$ cat src/rtl/mod_debounce_pkg.sv
// Shared types and default timing constants for the pushbutton debouncer.
package pkg_debounce;

  // Debounce FSM states: stable levels and their qualification phases.
  typedef enum logic [1:0] {
    UP      = 2'd0,
    WAIT_DN = 2'd1,
    DN      = 2'd2,
    WAIT_UP = 2'd3
  } debounce_state_t;

  // Defaults for the ~100 MHz board PLL clock.
  localparam int unsigned DEBOUNCE_10MS_CYCLES = 1_000_000;
  localparam int unsigned LONG_1S_CYCLES       = 100_000_000;

endpackage

$ cat src/rtl/mod_debounce_sync2.sv
// Generic two-flop synchronizer for asynchronous inputs.
// RST_VAL is the value both stages take during reset, so an idle
// input does not look like an event right after reset.
module mod_sync2 #(
  parameter int unsigned  W       = 1,
  parameter logic [W-1:0] RST_VAL = '0
) (
  input  logic         i_clk,
  input  logic         i_rst,
  input  logic [W-1:0] i_d,
  output logic [W-1:0] o_q
);

  logic [W-1:0] meta_q, meta_d;
  logic [W-1:0] sync_q, sync_d;

  // Next values: shift the input through the two stages.
  always_comb begin
    meta_d = i_d;
    sync_d = meta_q;
  end

  // Synchronizer flops with synchronous reset to the idle value.
  always_ff @(posedge i_clk) begin
    if (i_rst) begin
      meta_q <= RST_VAL;
      sync_q <= RST_VAL;
    end else begin
      meta_q <= meta_d;
      sync_q <= sync_d;
    end
  end

  assign o_q = sync_q;

endmodule

$ cat src/rtl/mod_debounce.sv
// Pushbutton conditioner: synchronize, debounce with a counter-qualified
// FSM, and produce a clean level plus one-cycle press/release/long pulses.
// The long-press counter and o_long are built only when the macro
// DEBOUNCE_LONG_PRESS_EN is defined; otherwise o_long is tied low.
// All outputs are registered.
module mod_debounce
  import pkg_debounce::*;
#(
  parameter int unsigned DEBOUNCE_CYCLES   = DEBOUNCE_10MS_CYCLES,
  parameter int unsigned LONG_PRESS_CYCLES = LONG_1S_CYCLES,
  parameter bit          ACTIVE_LOW        = 1'b1
) (
  input  logic i_clk,
  input  logic i_rst,
  input  logic i_btn,
  output logic o_level,
  output logic o_press,
  output logic o_release,
  output logic o_long
);

  localparam int unsigned    DCW     = $clog2(DEBOUNCE_CYCLES + 1);
  localparam logic [DCW-1:0] DB_LAST = DCW'(DEBOUNCE_CYCLES - 1);

  if (DEBOUNCE_CYCLES < 1) begin : g_bad_debounce
    $error("mod_debounce: DEBOUNCE_CYCLES must be >= 1");
  end
  if (LONG_PRESS_CYCLES < 1) begin : g_bad_long
    $error("mod_debounce: LONG_PRESS_CYCLES must be >= 1");
  end

  logic btn_sync;
  logic s_pressed;

  // Idle pin value is the released level, so reset loads ACTIVE_LOW.
  mod_sync2 #(
    .W      (1),
    .RST_VAL(ACTIVE_LOW)
  ) u_sync (
    .i_clk(i_clk),
    .i_rst(i_rst),
    .i_d  (i_btn),
    .o_q  (btn_sync)
  );

  assign s_pressed = btn_sync ^ ACTIVE_LOW;

  debounce_state_t state_q, state_d;
  logic [DCW-1:0]  cnt_q, cnt_d;
  logic            level_q, level_d;
  logic            press_q, press_d;
  logic            release_q, release_d;

  // State register, debounce counter and registered outputs.
  always_ff @(posedge i_clk) begin
    if (i_rst) begin
      state_q   <= UP;
      cnt_q     <= '0;
      level_q   <= 1'b0;
      press_q   <= 1'b0;
      release_q <= 1'b0;
    end else begin
      state_q   <= state_d;
      cnt_q     <= cnt_d;
      level_q   <= level_d;
      press_q   <= press_d;
      release_q <= release_d;
    end
  end

  // Next state: any opposite sample in a WAIT state falls back to the
  // stable state; the terminal compare ends counting so it never wraps.
  always_comb begin
    state_d = state_q;
    cnt_d   = cnt_q;
    case (state_q)
      UP: begin
        if (s_pressed) begin
          state_d = WAIT_DN;
          cnt_d   = '0;
        end
      end
      WAIT_DN: begin
        if (!s_pressed)            state_d = UP;
        else if (cnt_q == DB_LAST) state_d = DN;
        else                       cnt_d   = cnt_q + DCW'(1);
      end
      DN: begin
        if (!s_pressed) begin
          state_d = WAIT_UP;
          cnt_d   = '0;
        end
      end
      WAIT_UP: begin
        if (s_pressed)             state_d = DN;
        else if (cnt_q == DB_LAST) state_d = UP;
        else                       cnt_d   = cnt_q + DCW'(1);
      end
      default: begin
        state_d = UP;
        cnt_d   = '0;
      end
    endcase
  end

  // Outputs: pulses on accepted transitions; level is pressed in DN/WAIT_UP.
  always_comb begin
    press_d   = (state_q == WAIT_DN) &&  s_pressed && (cnt_q == DB_LAST);
    release_d = (state_q == WAIT_UP) && !s_pressed && (cnt_q == DB_LAST);
    level_d   = (state_d == DN) || (state_d == WAIT_UP);
  end

  assign o_level   = level_q;
  assign o_press   = press_q;
  assign o_release = release_q;

`ifdef DEBOUNCE_LONG_PRESS_EN
  localparam int unsigned    LCW       = $clog2(LONG_PRESS_CYCLES + 1);
  localparam logic [LCW-1:0] LONG_LAST = LCW'(LONG_PRESS_CYCLES - 1);
  localparam logic [LCW-1:0] LONG_SAT  = LCW'(LONG_PRESS_CYCLES);

  logic [LCW-1:0] long_cnt_q, long_cnt_d;
  logic           long_q, long_d;

  // Long counter: cleared on press, advances only in DN, held in WAIT_UP.
  // Saturating above the fire value makes o_long fire once per press.
  always_comb begin
    long_cnt_d = long_cnt_q;
    long_d     = 1'b0;
    if (press_d) begin
      long_cnt_d = '0;
    end else if (state_q == DN) begin
      if (long_cnt_q == LONG_LAST) long_d = 1'b1;
      if (long_cnt_q != LONG_SAT)  long_cnt_d = long_cnt_q + LCW'(1);
    end
  end

  // Long-press counter and pulse register.
  always_ff @(posedge i_clk) begin
    if (i_rst) begin
      long_cnt_q <= '0;
      long_q     <= 1'b0;
    end else begin
      long_cnt_q <= long_cnt_d;
      long_q     <= long_d;
    end
  end

  assign o_long = long_q;
`else
  assign o_long = 1'b0;
`endif

endmodule
$ cat config.mk
export PLATFORM = asap7
export DESIGN_NAME = mod_debounce
export DESIGN_NICKNAME = d
export VERILOG_FILES = /design/src/rtl/mod_debounce_pkg.sv /design/src/rtl/mod_debounce_sync2.sv /design/src/rtl/mod_debounce.sv
export SDC_FILE = /design/constraint.sdc
export NUM_CORES = 1
export LEC_CHECK = 0
export BUFFER_PORTS_ARGS = -buffer_cell BUFx2_ASAP7_75t_R
export CAP_MARGIN = 10
export CORE_MARGIN = 2
export CORE_UTILIZATION = 40
export CORNER = TC
export DETAILED_ROUTE_END_ITERATION = 8
export GPL_TIMING_DRIVEN = 0
export PLACE_DENSITY_LB_ADDON = 0.15
export SLEW_MARGIN = 20
export SYNTH_ARGS = -nofsm -noshare
export SYNTH_HDL_FRONTEND = slang
export SYNTH_SLANG_ARGS = --single-unit
$ cat constraint.sdc
# times in ps, capacitances in fF
create_clock -name i_clk -period 870 [get_ports i_clk]
set_input_delay 130.5 -clock i_clk [delete_from_list [all_inputs] [get_ports i_clk]]
set_output_delay 130.5 -clock i_clk [all_outputs]
set_load 5 [all_outputs]
$ cat asap7_excerpts/config.mk
# Some lines of asap7/config.mk
# The design's config.mk overrides what is set with ?=.
export DONT_USE_CELLS          = *x1p*_ASAP7* *xp*_ASAP7*
export DONT_USE_CELLS          += SDF* ICG*
export IO_PLACER_H             ?= M4
export IO_PLACER_V             ?= M5
export MIN_ROUTING_LAYER       ?= M2
export MIN_CLK_ROUTING_LAYER   ?= M4
export MAX_ROUTING_LAYER       ?= M7
$ cat asap7_excerpts/tech.lef
# Some lines of asap7/lef/asap7_tech_1x_201209.lef
LAYER M2
  TYPE ROUTING ;
  DIRECTION HORIZONTAL ;
  WIDTH 0.018 ;
  PITCH 0.045 0.036 ;
END M2
LAYER M3
  TYPE ROUTING ;
  DIRECTION VERTICAL ;
  PITCH 0.036 ;
  WIDTH 0.018 ;
END M3
LAYER M4
  TYPE ROUTING ;
  DIRECTION HORIZONTAL ;
  PITCH 0.048 ;
  WIDTH 0.024 ;
END M4
LAYER M5
  TYPE ROUTING ;
  DIRECTION VERTICAL ;
  PITCH 0.048 ;
  WIDTH 0.024 ;
END M5
LAYER M6
  TYPE ROUTING ;
  DIRECTION HORIZONTAL ;
  PITCH 0.064 ;
  WIDTH 0.032 ;
END M6
LAYER M7
  TYPE ROUTING ;
  DIRECTION VERTICAL ;
  PITCH 0.064 ;
  WIDTH 0.032 ;
  TYPE ROUTING ;
  DIRECTION VERTICAL ;
END M7
# Some lines of asap7/lef/asap7sc7p5t_28_R_1x_220121a.lef
SITE asap7sc7p5t
  CLASS CORE ;
  SIZE 0.054 BY 0.270 ;
END asap7sc7p5t
$ cat asap7_excerpts/setRC.tcl
# Some lines of asap7/setRC.tcl
# kohm/um and fF/um, for estimates until the routed wires are extracted.
set_layer_rc -layer M2 -resistance 4.62311E-02 -capacitance 1.84542E-01
set_layer_rc -layer M3 -resistance 3.63251E-02 -capacitance 1.53955E-01
set_layer_rc -layer M4 -resistance 2.03083E-02 -capacitance 1.89434E-01
set_layer_rc -layer M5 -resistance 1.93005E-02 -capacitance 1.71593E-01
set_layer_rc -layer M6 -resistance 1.18619E-02 -capacitance 1.76146E-01
set_layer_rc -layer M7 -resistance 1.25311E-02 -capacitance 1.47030E-01
set_wire_rc -signal -resistance 3.23151E-02 -capacitance 1.73323E-01
set_wire_rc -clock -resistance 5.13971E-02 -capacitance 1.44549E-01
$ cat asap7_excerpts/cells.lib
/* Excerpt of the cell library that the flow read, with its values unchanged. Cells: for some kinds
   of gate, the type with the most instances after synthesis of run 1. Some cells of the worst setup
   path after layout of run 1 are included. Some of that path's arcs have their delay table, in
   full. The other tables are samples, cut to their first index points. All files have the units and
   conditions of the first. Other cells, attributes and tables are omitted. */
/* asap7/lib/NLDM/asap7sc7p5t_INVBUF_RVT_TT_nldm_220122.lib.gz */
library (asap7sc7p5t_INVBUF_RVT_TT_nldm_211120) {
  delay_model : table_lookup;
  capacitive_load_unit (1,ff);
  leakage_power_unit : "1pW";
  time_unit : "1ps";
  voltage_unit : "1V";
  input_threshold_pct_fall : 50;
  input_threshold_pct_rise : 50;
  nom_temperature : 25;
  nom_voltage : 0.7;
  output_threshold_pct_fall : 50;
  output_threshold_pct_rise : 50;
  slew_lower_threshold_pct_fall : 10;
  slew_lower_threshold_pct_rise : 10;
  slew_upper_threshold_pct_fall : 90;
  slew_upper_threshold_pct_rise : 90;
  operating_conditions (PVT_0P7V_25C) {
    process : 1;
    temperature : 25;
    voltage : 0.7;
  }
  cell (INVx1_ASAP7_75t_R) {
    area : 0.04374;
    leakage_power () {
      value : 51.1588;
    }
    pin (Y) {
      direction : output;
      function : "!A";
    }
    pin (A) {
      direction : input;
      capacitance : 0.619928;
    }
  }
}
/* asap7/lib/NLDM/asap7sc7p5t_OA_RVT_TT_nldm_211120.lib.gz */
library (asap7sc7p5t_OA_RVT_TT_nldm_211120) {
  lu_table_template (delay_template_7x7_x1) {
    variable_1 : input_net_transition;
    variable_2 : total_output_net_capacitance;
  }
  cell (OAI21x1_ASAP7_75t_R) {
    area : 0.11664;
    leakage_power () {
      value : 140.085;
    }
    pin (Y) {
      direction : output;
      function : "(!A1 * !A2) + (!B)";
      timing () {
        related_pin : "A1";
        timing_sense : negative_unate;
        timing_type : combinational;
        cell_rise (delay_template_7x7_x1) {
          index_1 ("5, 10, 20, 40, 80, 160, 320");
          index_2 ("0.72, 1.44, 2.88, 5.76, 11.52, 23.04, 46.08");
          values ( \
            "10.3316, 13.1814, 18.8372, 30.0249, 52.3277, 96.8692, 185.869", \
            "11.8486, 14.727, 20.4185, 31.5702, 53.9106, 98.4307, 187.404", \
            "14.9952, 18.023, 23.7343, 34.8714, 57.1136, 101.681, 190.586", \
            "19.4931, 23.4895, 30.292, 41.7025, 63.7443, 108.134, 197.146", \
            "25.6414, 30.8957, 39.9554, 54.438, 77.4349, 121.961, 210.727", \
            "34.0132, 41.0289, 53.0984, 72.1754, 102.44, 149.52, 238.686", \
            "46.4748, 55.475, 71.1027, 96.6761, 136.315, 198.535, 293.891" \
          );
        }
      }
    }
    pin (A1) {
      direction : input;
      capacitance : 1.1124;
    }
    pin (A2) {
      direction : input;
      capacitance : 0.952497;
    }
    pin (B) {
      direction : input;
      capacitance : 1.25069;
    }
  }
}
/* asap7/lib/NLDM/asap7sc7p5t_SEQ_RVT_TT_nldm_220123.lib */
library (asap7sc7p5t_SEQ_RVT_TT_nldm_220123) {
  power_lut_template (passive_power_template_7x1) {
    variable_1 : input_transition_time;
  }
  cell (DFFHQNx1_ASAP7_75t_R) {
    area : 0.2916;
    leakage_power () {
      value : 229.737;
    }
    pin (QN) {
      direction : output;
      function : "IQN";
    }
    pin (CLK) {
      direction : input;
      capacitance : 0.474736;
      internal_power () {
        when : "(!D * !QN)";
        fall_power (passive_power_template_7x1) {
          index_1 ("5, 10");
          values ( \
            "0.573837, 0.570405" \
          );
        }
      }
    }
    pin (D) {
      direction : input;
      capacitance : 0.558822;
    }
    ff (IQN,IQNN) {
      clocked_on : "CLK";
      next_state : "!D";
    }
  }
}
/* asap7/lib/NLDM/asap7sc7p5t_SIMPLE_RVT_TT_nldm_211120.lib.gz */
library (asap7sc7p5t_SIMPLE_RVT_TT_nldm_211120) {
  lu_table_template (delay_template_7x7_x1) {
    variable_1 : input_net_transition;
    variable_2 : total_output_net_capacitance;
  }
  cell (OR4x1_ASAP7_75t_R) {
    area : 0.10206;
    leakage_power () {
      value : 88.8269;
    }
    pin (Y) {
      direction : output;
      function : "(A) + (B) + (C) + (D)";
      timing () {
        related_pin : "A";
        timing_sense : positive_unate;
        timing_type : combinational;
        cell_fall (delay_template_7x7_x1) {
          index_1 ("5, 10, 20, 40, 80, 160, 320");
          index_2 ("0.72, 1.44, 2.88, 5.76, 11.52, 23.04, 46.08");
          values ( \
            "31.7586, 35.8419, 42.4204, 53.4668, 73.1916, 110.874, 185.607", \
            "32.5444, 36.6141, 43.2247, 54.2586, 73.9771, 111.687, 186.401", \
            "34.8746, 38.9533, 45.5377, 56.5837, 76.3293, 114.017, 188.751", \
            "40.6072, 44.657, 51.1899, 62.2446, 81.9758, 119.677, 194.4", \
            "49.3428, 53.5045, 60.4767, 71.8602, 91.7959, 129.553, 204.302", \
            "62.3564, 66.7744, 73.6248, 84.9738, 105.066, 143.264, 217.928", \
            "81.5583, 86.2878, 93.4991, 105.023, 125.225, 163.369, 238.772" \
          );
        }
      }
    }
    pin (A) {
      direction : input;
      capacitance : 0.596175;
    }
    pin (B) {
      direction : input;
      capacitance : 0.551855;
    }
    pin (C) {
      direction : input;
      capacitance : 0.547777;
    }
    pin (D) {
      direction : input;
      capacitance : 0.567232;
    }
  }
}
* Word level (Yosys, flattened, before mapping) *
Cells that the tools add are included.

operators by class
  add/sub/neg operators = 1
  multipliers = 0
  div/mod/pow operators = 0
  order comparisons = 0
  equality and inequality tests = 10
  shifts and indexed selects = 0
  multiplexer cells = 13
  bitwise logic cells = 1
  reductions and logical operators = 7

operators with widths
  operator                                              count
  2-to-1 mux 20 bit                                     5
  case mux 20 bit (4 select lines)                      1
  adder 20 x 1 -> 20 bit (second input constant)        1
  equality test 20 bit (second input constant)          1
  2-to-1 mux 2 bit                                      6
  equality test 2 bit (second input constant)           4
  case mux 2 bit (4 select lines)                       1
  logical AND 1 bit                                     4
  != test 2 x 1 -> 1 bit (second input constant)        2
  != test 2 bit (second input constant)                 2
  AND reduction 4 bit                                   1
  equality test 2 x 1 -> 1 bit (second input constant)  1
  zero test 2 bit                                       1
  logical OR 1 bit                                      1
  inverter 1 bit                                        1

word-level totals
  flip-flop bits (word level) = 27
  bits in latches = 0
  RAM bits = 0
  memory bits (read-only) = 0
  bits of input ports = 3
  output and inout bits = 4
  logic and storage cells = 39
  memories kept = 0

* Longest topological paths before layout *
Gate-level depths: netlist of run 1.

  word-level depth = 6
  mapped depth = 7
  mapped depth without buffers = 5

* Hierarchy *
A second synthesis of run 1 with hierarchy kept.

second synthesis, totals
  cell total of the unflattened synthesis = 130
  area total of the unflattened synthesis = 18.138 sq um

by module, submodules not included
  module        times used  cells an instance  area each (sq um)  seq. area each (sq um)
  mod_debounce  1           124                17.132             6.998
  mod_sync2     1           6                  1.006              0.583

* Least setup slack after synthesis of run 1 *
OpenSTA, ideal clock, no wires.

  kind = register -> register
  from = register cnt_q[0]
  to = register cnt_q[13]
  library setup time = 20.2 ps
  arrival time = 270.3 ps
  required time = 849.8 ps
  setup slack = 579.6 ps
  stages on the path, launching flop included = 8
  path buffers = 2
  period minus slack after synthesis = 290.4 ps
  path through = DFFHQNx1 -> OR4x1 -> BUFx6f -> OR4x1 -> BUFx6f -> OR3x2 -> OAI21x1 -> AND3x2

between the ends
  word-level cells in the longest chain between the ends = 4
  elaborated cells on any way between the ends = 6
  classes of those cells = add/sub (1); eq/ne (1); mux (4)

ends and longest elaborated chain
  what                                                            RTL line                                text
  from (decl)                                                     mod_debounce.sv:49                      logic [DCW-1:0] cnt_q, cnt_d;
  from (signal assigned)                                          mod_debounce.sv:64                      cnt_q <= cnt_d;
  adder 20 x 1 -> 20 bit or equality test 20 bit (tied branches)  n/a
  2-to-1 mux 20 bit (*)                                           mod_debounce.sv:85, mod_debounce.sv:96
  2-to-1 mux 20 bit, on equally long branches                     mod_debounce.sv:95, mod_debounce.sv:84
  case mux 20 bit (4 select lines) (*)                            mod_debounce.sv:76                      case (state_q)

Mark *: on every way between the ends. The rest lies on a longest branch, timed or not. The select of a mux whose other input is x is not followed.
A chain may end at the register's enable or synchronous reset.

* Worst setup path in the final report of run 1 *
Same ends and word-level chain as after synthesis.

* The excerpt's cells in the synthesized netlist of run 1 *
instances and area
  cell type                      count  total area (sq um)
  DFFHQNx1                       26     7.582
  OAI21x1                        9      1.050
  INVx1                          9      0.394
  OR4x1                          7      0.714
  types not in the excerpt (25)  74     8.019
  all cells                      125    17.758

* Slew, load and delay along the final worst setup path of run 1 *
Loads are pin plus wire capacitance. Wire resistance can move a delay away from a plain table lookup.

launch
  kind = register -> register
  clock arrival at the launching flip-flop = 49.8 ps

arcs
  cell type  timing arc  transitions   wire delay to the input (ps)  input transition (ps)  load capacitance (fF)  cell delay (ps)
  DFFHQNx1   CLK -> QN   rise -> fall  0.0                           41.9                   4.46                   76.6
  OR4x1      A -> Y      fall -> fall  0.2                           47.1                   1.29                   45.4
  BUFx6f     A -> Y      fall -> fall  0.1                           18.5                   6.58                   23.0
  OR4x1      B -> Y      fall -> fall  1.2                           13.5                   1.28                   39.3
  BUFx6f     A -> Y      fall -> fall  0.1                           18.3                   6.43                   23.0
  OR3x2      B -> Y      fall -> fall  0.8                           12.8                   3.64                   41.9
  OAI21x1    A1 -> Y     fall -> rise  0.3                           23.1                   0.77                   15.9
  AND3x2     C -> Y      rise -> rise  0.1                           17.7                   0.64                   28.5

at the end point
  arrival time = 346.0 ps
  required time = 909.9 ps
  setup slack = 563.9 ps

==> implementation parameters, run 1 <==
Parameter                              Value

Timing
  Clock Skews ... a little under 5 ps
  Count of final hold-check violations ... 0
  Post-layout minimum cycle time ... 306 ps
  Slew Limit Headroom ... between 70% and 80%
  Fmax achieved ... 3270 MHz
  Sum of negative setup slack ... 0 ps
  Fraction of the cycle the final worst path needs ... 35.2%
  Number of slew-limit violations in the final report ... 0
  Number of setup violations in the final report ... 0
  RSZ-0062 raised after global routing ... no
  Transition time at the pin with the least slew margin ... 69.7 ps

Clock tree
  CTS Root Cell ... BUFx2_ASAP7_75t_R
  Worst skew pair latency ... 51 ps
  Clock tree from TritonCTS ... done
  Number of H-tree branching levels ... 1
  Post-CTS setup buffer count ... 0
  Clock net sink count ... 26
  Clock buffer count from CTS ... 3
  Clock buffer depth ... 2
  Clock slew at reported path FFs ... 42 ps
  Number of gates given a new drive strength after cts ... 0
  CTS hold repair buffers ... 0

Power
  Worst vdd rail ir drop ... about 0.60 mV
  Leak ... 17.4 nW
  Pwr dens ... 2640 nW/um^2

Setup path
  Kind of start point of the critical path ... register
  FF-to-FF path depth ... 7
  Crit path DAT ... approximately 350 ps
  Worst setup path startpoint ... cnt_q[0]
  Req. time, crit path ... 910 ps
  Capturing point of the worst reg2reg path ... cnt_q[13]
  CP Class ... reg -> reg
  Worst Setup End Kind ... register
  Register-to-register path setup slack ... 564 ps
  Critical path peak fanout ... 8
  Setup crit end ... cnt_q[13]
  R2R Path Start ... cnt_q[0]

Synth
  Total standard cell area after synthesis ... 17.8 sq um
  Most area-hungry cell type in the Yosys netlist ... DFFHQNx1_ASAP7_75t_R
  Synth top area cells ... DFFHQNx1_ASAP7_75t_R, OAI21x1_ASAP7_75t_R, OA211x2_ASAP7_75t_R
  Average instance area after synthesis ... 0.142 sq um
  Count of warnings emitted by yosys ... 1
  Yosys cell types ... 29
  Commonest register cell after synthesis ... DFFHQNx1_ASAP7_75t_R
  Share of Yosys cell area claimed by the top area cell type ... 42.7%
  Commonest cells in the netlist ... DFFHQNx1_ASAP7_75t_R, INVx1_ASAP7_75t_R, OAI21x1_ASAP7_75t_R
  Share of the yosys chip area belonging to registers ... 42.7%
  Yosys reg bits ... 26
  Total nets after synthesis ... 128
  Count leader, synth ... DFFHQNx1_ASAP7_75t_R
  Number of instances in the synthesized netlist ... 125
  Fraction of registers with async set or reset after synthesis ... 0%

Job
  Reported max-cap violation count ... 0

Floorplanning
  Height of the die ... ~11 microns
  Die outline area ... around 110 sq um
  Die X-Extent ... about 11 microns
  Core ar. ... 42.7 sq um
  Rows ... 24
  I/O Pins ... 7
  Initial core utilization ... 41.6%

Routing
  Post-detailed-route count of antenna-violating nets ... 0
  Length of routed wiring on M2 ... 120 microns
  M4 wirelength from detailed routing ... 11 microns
  Post-Route WL ... between 200 and 300 microns
  Wire per inst ... 1.46 microns
  Wire length on M3 ... ~130 microns
  Starting DRC count in detailed routing ... 18
  Remaining design rule violation count ... 0
  Via density per instance ... 5.99
  Iteration count of the initial detailed-routing pass ... 2
  Vias after detailed routing ... roughly 1.1k

Finish
  Total of fill cells in the finished design ... 225
  Area taken by multi-input logic gates ... 9.08 sq um
  Diode count ... 0
  Net count, final ... 137
  Util after Layout ... a little under half
  Register Area ... 7.58 sq um
  Share of final-layout standard cells stronger than drive strength 1 ... 31.8%
  Area overhead of the layout relative to synthesis ... 10.8%

Hold path
  Worst min path class ... reg -> reg

Global route
  Wire length of the first global-routing pass ... 439 microns
  Largest net degree at the start of global routing ... 14
  Vias in the first global route ... 1033
  Total track usage ... roughly 3%
  Total grt overflow ... 0

Placement
  Number of buffers inserted by port buffering ... 4
  Post-DP HPWL ... 195 microns
  GPL Wtd Cong ... 0.497

Outcome
  Run status ... finished clean
-- area by class of cell --
class | instances | share of cell area [%]
buffer | 6 | 3.34
clock buffer | 3 | 1.11
inverter | 9 | 2.00
multi-input combinational | 83 | 46.2
sequential | 26 | 38.5
tap | 48 | 7.12
tie | 1 | 0.222
timing repair buffer | 4 | 1.48
-- cells in the final DEF (no fill, tap or decap), types with 5 or more instances in the layout --
master	synthesis	layout
DFFHQNx1_ASAP7_75t_R	26	26
BUFx2_ASAP7_75t_R	3	10
AND3x1_ASAP7_75t_R	7	7
OA211x2_ASAP7_75t_R	7	7
OR2x2_ASAP7_75t_R	5	5
NAND2x1_ASAP7_75t_R	7	7
INVx1_ASAP7_75t_R	9	9
OR4x1_ASAP7_75t_R	7	7
OR3x1_ASAP7_75t_R	5	5
OAI21x1_ASAP7_75t_R	9	9
-- per-layer routing --
| metal | vias up | GRT usage (%) | part of all wire (%) |
|---|---|---|---|
| M1 | 451 | - | - |
| M2 | 592 | 6.70 | 46 |
| M3 | 27 | 5.73 | 48 |
| M4 | 8 | 1.11 | 4.2 |
| M5 | 0 | 0.885 | 1.9 |
| M6 | 0 | 0 | 0 |
| M7 | - | 0 | 0 |
-- flip-flops by register name, indices dropped and copies added (netlist names) --
| register | cells |
|---|---|
| o_press | 1 |
| state_q | 2 |
| u_sync.o_q | 1 |
| u_sync.meta_q | 1 |
| o_release | 1 |
| cnt_q | 20 |
-- metrics by stage --
| stage | total power, mW | setup WS, ps | hold slack, ps | cell area (sq um) | std cells |
|---|---|---|---|---|---|
| after floorplan | 0.0392 | 580 | 45.7 | 17.8 | 125 |
| after global placement | 0.0396 | 569 | 46.2 | 19.4 | 177 |
| after detailed placement | 0.0396 | 568 | 46.7 | 19.4 | 177 |
| after CTS | 0.0520 | 564 | 45.3 | 19.7 | 180 |
| after global routing | 0.0533 | 556 | 47.3 | 19.7 | 180 |
| final | 0.0519 | 564 | 44.9 | 19.7 | 180 |
-- worst max-delay path, cell delays in order, from the launching register on --
cell and delay, ps:
DFFHQNx1_ASAP7_75t_R 77, OR4x1_ASAP7_75t_R 45, BUFx6f_ASAP7_75t_R 23, OR4x1_ASAP7_75t_R 39, BUFx6f_ASAP7_75t_R 23, OR3x2_ASAP7_75t_R 42, OAI21x1_ASAP7_75t_R 16, AND3x2_ASAP7_75t_R 28
-- worst min-delay path by stage --
| stage | from | to | slack [ps] | depth (start not counted) |
|---|---|---|---|---|
| 2_1_floorplan | u_sync.meta_q | u_sync.o_q | 46 | 1 |
| 3_3_place_gp | u_sync.meta_q | u_sync.o_q | 46 | 1 |
| 3_5_place_dp | u_sync.meta_q | u_sync.o_q | 47 | 1 |
| 4_1_cts | u_sync.meta_q | u_sync.o_q | 45 | 1 |
| 5_1_grt | u_sync.meta_q | u_sync.o_q | 47 | 1 |
| 6_report | u_sync.meta_q | u_sync.o_q | 45 | 1 |
-- cells by family after synthesis --
logic type | Yosys count | synth area share, %
other | 1 | 0.246
and+or+nand+nor | 52 | 28.9
xor gates and xnor gates | 5 | 4.52
buffers and inverters | 15 | 5.91
DFF | 26 | 42.7
AOI/OAI and AO/OA | 26 | 17.7
-- report_power, final --
part	internal [mW]	switching (mW)
logic	0.000894	0.00149
registers	0.0353	0.000298
clock network	0.00363	0.0103
total	0.0398	0.0121
Note: power is estimated with default switching activity, not from simulation.
==> inputs of run 2 (changes only) <==
==> constraint.sdc (replaced) <==
# times in ps, capacitances in fF
create_clock -name i_clk -period 295 [get_ports i_clk]
set_input_delay 44.25 -clock i_clk [delete_from_list [all_inputs] [get_ports i_clk]]
set_output_delay 44.25 -clock i_clk [all_outputs]
set_load 5 [all_outputs]
==> implementation parameters, run 2 (synthesis results as in run 1) <==
Parameter                              Value

Outcome
  Run status ... finished clean

Setup path
  Capturing point of the worst reg2reg path ... cnt_q[13]
  Req. time, crit path ... 335 ps
  Crit path DAT ... 330 ps
  Critical path peak fanout ... 8
  Register-to-register path setup slack ... 5 ps
  CP Class ... reg -> reg
  R2R Path Start ... state_q[1]
  Worst Setup End Kind ... register
  FF-to-FF path depth ... 6
  Kind of start point of the critical path ... register

Clock tree
  Clock buffer depth ... 2
  Clock buffer count from CTS ... 3
  Worst skew pair latency ... 51 ps
  Number of H-tree branching levels ... 1
  Clock net sink count ... 26
  Clock tree from TritonCTS ... done
  Clock slew at reported path FFs ... 42 ps
  CTS hold repair buffers ... 0
  CTS Root Cell ... BUFx2_ASAP7_75t_R

Routing
  Post-Route WL ... between 200 and 300 microns
  Post-detailed-route count of antenna-violating nets ... 0
  M4 wirelength from detailed routing ... around 12 microns
  Vias after detailed routing ... 1096
  Starting DRC count in detailed routing ... 15
  Remaining design rule violation count ... 0
  Wire per inst ... approximately 1.5 microns
  Via density per instance ... 5.96
  Length of routed wiring on M2 ... 121 microns
  Wire length on M3 ... ~130 microns
  Iteration count of the initial detailed-routing pass ... 2

Job
  Reported max-cap violation count ... 0

Finish
  Util after Layout ... 46.9%
  Area overhead of the layout relative to synthesis ... 12.7%
  Top reg by flops ... cnt_q
  Post-route cell area ... about 20 sq um
  Largest registers in the final layout ... cnt_q x20, state_q x2
  Largest register FFs ... 20
  Share of final-layout standard cells stronger than drive strength 1 ... between 30% and 40%
  Number of standard cells in the final layout excluding fillers ... around 180
  Net count, final ... roughly 140
  Leading cell type in the layout, fill and taps excluded ... DFFHQNx1_ASAP7_75t_R
  Most frequent cells in the layout ... DFFHQNx1_ASAP7_75t_R, BUFx2_ASAP7_75t_R, INVx1_ASAP7_75t_R, OAI21x1_ASAP7_75t_R
  Diode count ... 0

Timing
  Fraction of the cycle the final worst path needs ... 98.2%
  Clock Skews ... 4.87 ps
  Slew Limit Headroom ... 78.2%
  Number of setup violations in the final report ... 0
  Transition time at the pin with the least slew margin ... around 70 ps
  Count of final hold-check violations ... 0
  Fmax achieved ... 3450 MHz
  RSZ-0062 raised after global routing ... no
  Number of slew-limit violations in the final report ... 0
  Post-layout minimum cycle time ... 290 ps

Floorplanning
  I/O Pins ... 7
  Core ar. ... between 40 and 50 sq um
  Initial core utilization ... 41.6%
  Die outline area ... 114 sq um
  Height of the die ... 10.7 microns
  Die X-Extent ... 10.7 microns
  Rows ... 24

Placement
  GPL Wtd Cong ... 0.497
  Placed instance count ... about 180
  Post-DP HPWL ... 195 microns
  Number of buffers inserted by port buffering ... 4
  Placed instance area ... 19.4 sq um

Hold path
  Hold Path End ... u_sync.meta_q
  Hold Path Origin ... i_btn
  Min-Delay Path Depth ... 2
  Worst min path class ... in -> reg

Global route
  Vias in the first global route ... 1052
  Total grt overflow ... 0
  Total track usage ... under 10%
  Largest net degree at the start of global routing ... 14
  Wire length of the first global-routing pass ... 451 microns

Power
  Pwr dens ... ~7700 nW/um^2
  Worst vdd rail ir drop ... about 1.8 mV
  Tot Pwr ... 0.153 mW
  Leak ... 18.2 nW
run 2: changes by cell type in the layout (fill, tap and decap cells not counted), sizes merged:
cell	before	now
BUF	13	17
run 2: where the power goes:
part	internal, mW	switching [mW]	total [mW]
Combinational	0.00293	0.00479	0.00774
Clock	0.0107	0.0303	0.0410
Sequential	0.104	0.000618	0.105
run 2: what timing repair did:
item,CTS,global route
resized for setup,0,0
setup buffers,3,1
setup endpoints to repair,3,3
cloned,0,0
run 2: cell type report:
| class | count | area (sq um) |
|---|---|---|
| Fill cell | 228 | 22.7 |
| Multi-Input combinational cell | 83 | 9.08 |
| Sequential cell | 26 | 7.58 |
| Tap cell | 48 | 1.40 |
| Buffer | 6 | 0.656 |
| Timing Repair Buffer | 8 | 0.642 |
| Inverter | 9 | 0.394 |
| Clock buffer | 3 | 0.219 |
| Tie cell | 1 | 0.0437 |
run 2: worst max-delay path, cell delays in order, from the launching register on:
cell	delay, ps
DFFHQNx1_ASAP7_75t_R	79
XOR2x2_ASAP7_75t_R	45
OR4x1_ASAP7_75t_R	44
BUFx6f_ASAP7_75t_R	23
OR3x2_ASAP7_75t_R	42
OAI21x1_ASAP7_75t_R	16
AND3x2_ASAP7_75t_R	28
run 2: per-layer routing:
metal | GRT usage (%) | up-vias | part of all wire [%]
M1 | - | 459 | -
M6 | 0 | 0 | 0
M5 | 0.885 | 0 | 1.9
M7 | 0 | - | 0
M4 | 1.11 | 11 | 4.4
M2 | 6.76 | 593 | 45
M3 | 6.03 | 33 | 49
run 2: per-stage QoR:
stage                     TNS, ps  hold slack, ps  worst slack, ps
after floorplan                 0            45.7             4.57
after CTS                       0            8.83             3.36
after global placement      -9.92            46.2            -4.91
after global routing            0            5.98            0.573
after detailed placement    -14.5            46.7            -6.48
final                           0            9.23             5.19
run 2: worst max-delay path by stage:
stage | cells past startpoint | from | to | slack, ps
after floorplan | 7 | cnt_q[0] | cnt_q[13] | 5
after global placement | 7 | cnt_q[0] | cnt_q[13] | -5
after detailed placement | 7 | cnt_q[0] | cnt_q[13] | -6
after CTS | 7 | cnt_q[3] | cnt_q[13] | 3
after global routing | 7 | cnt_q[2] | cnt_q[11] | 0.6
final | 6 | state_q[1] | cnt_q[13] | 5
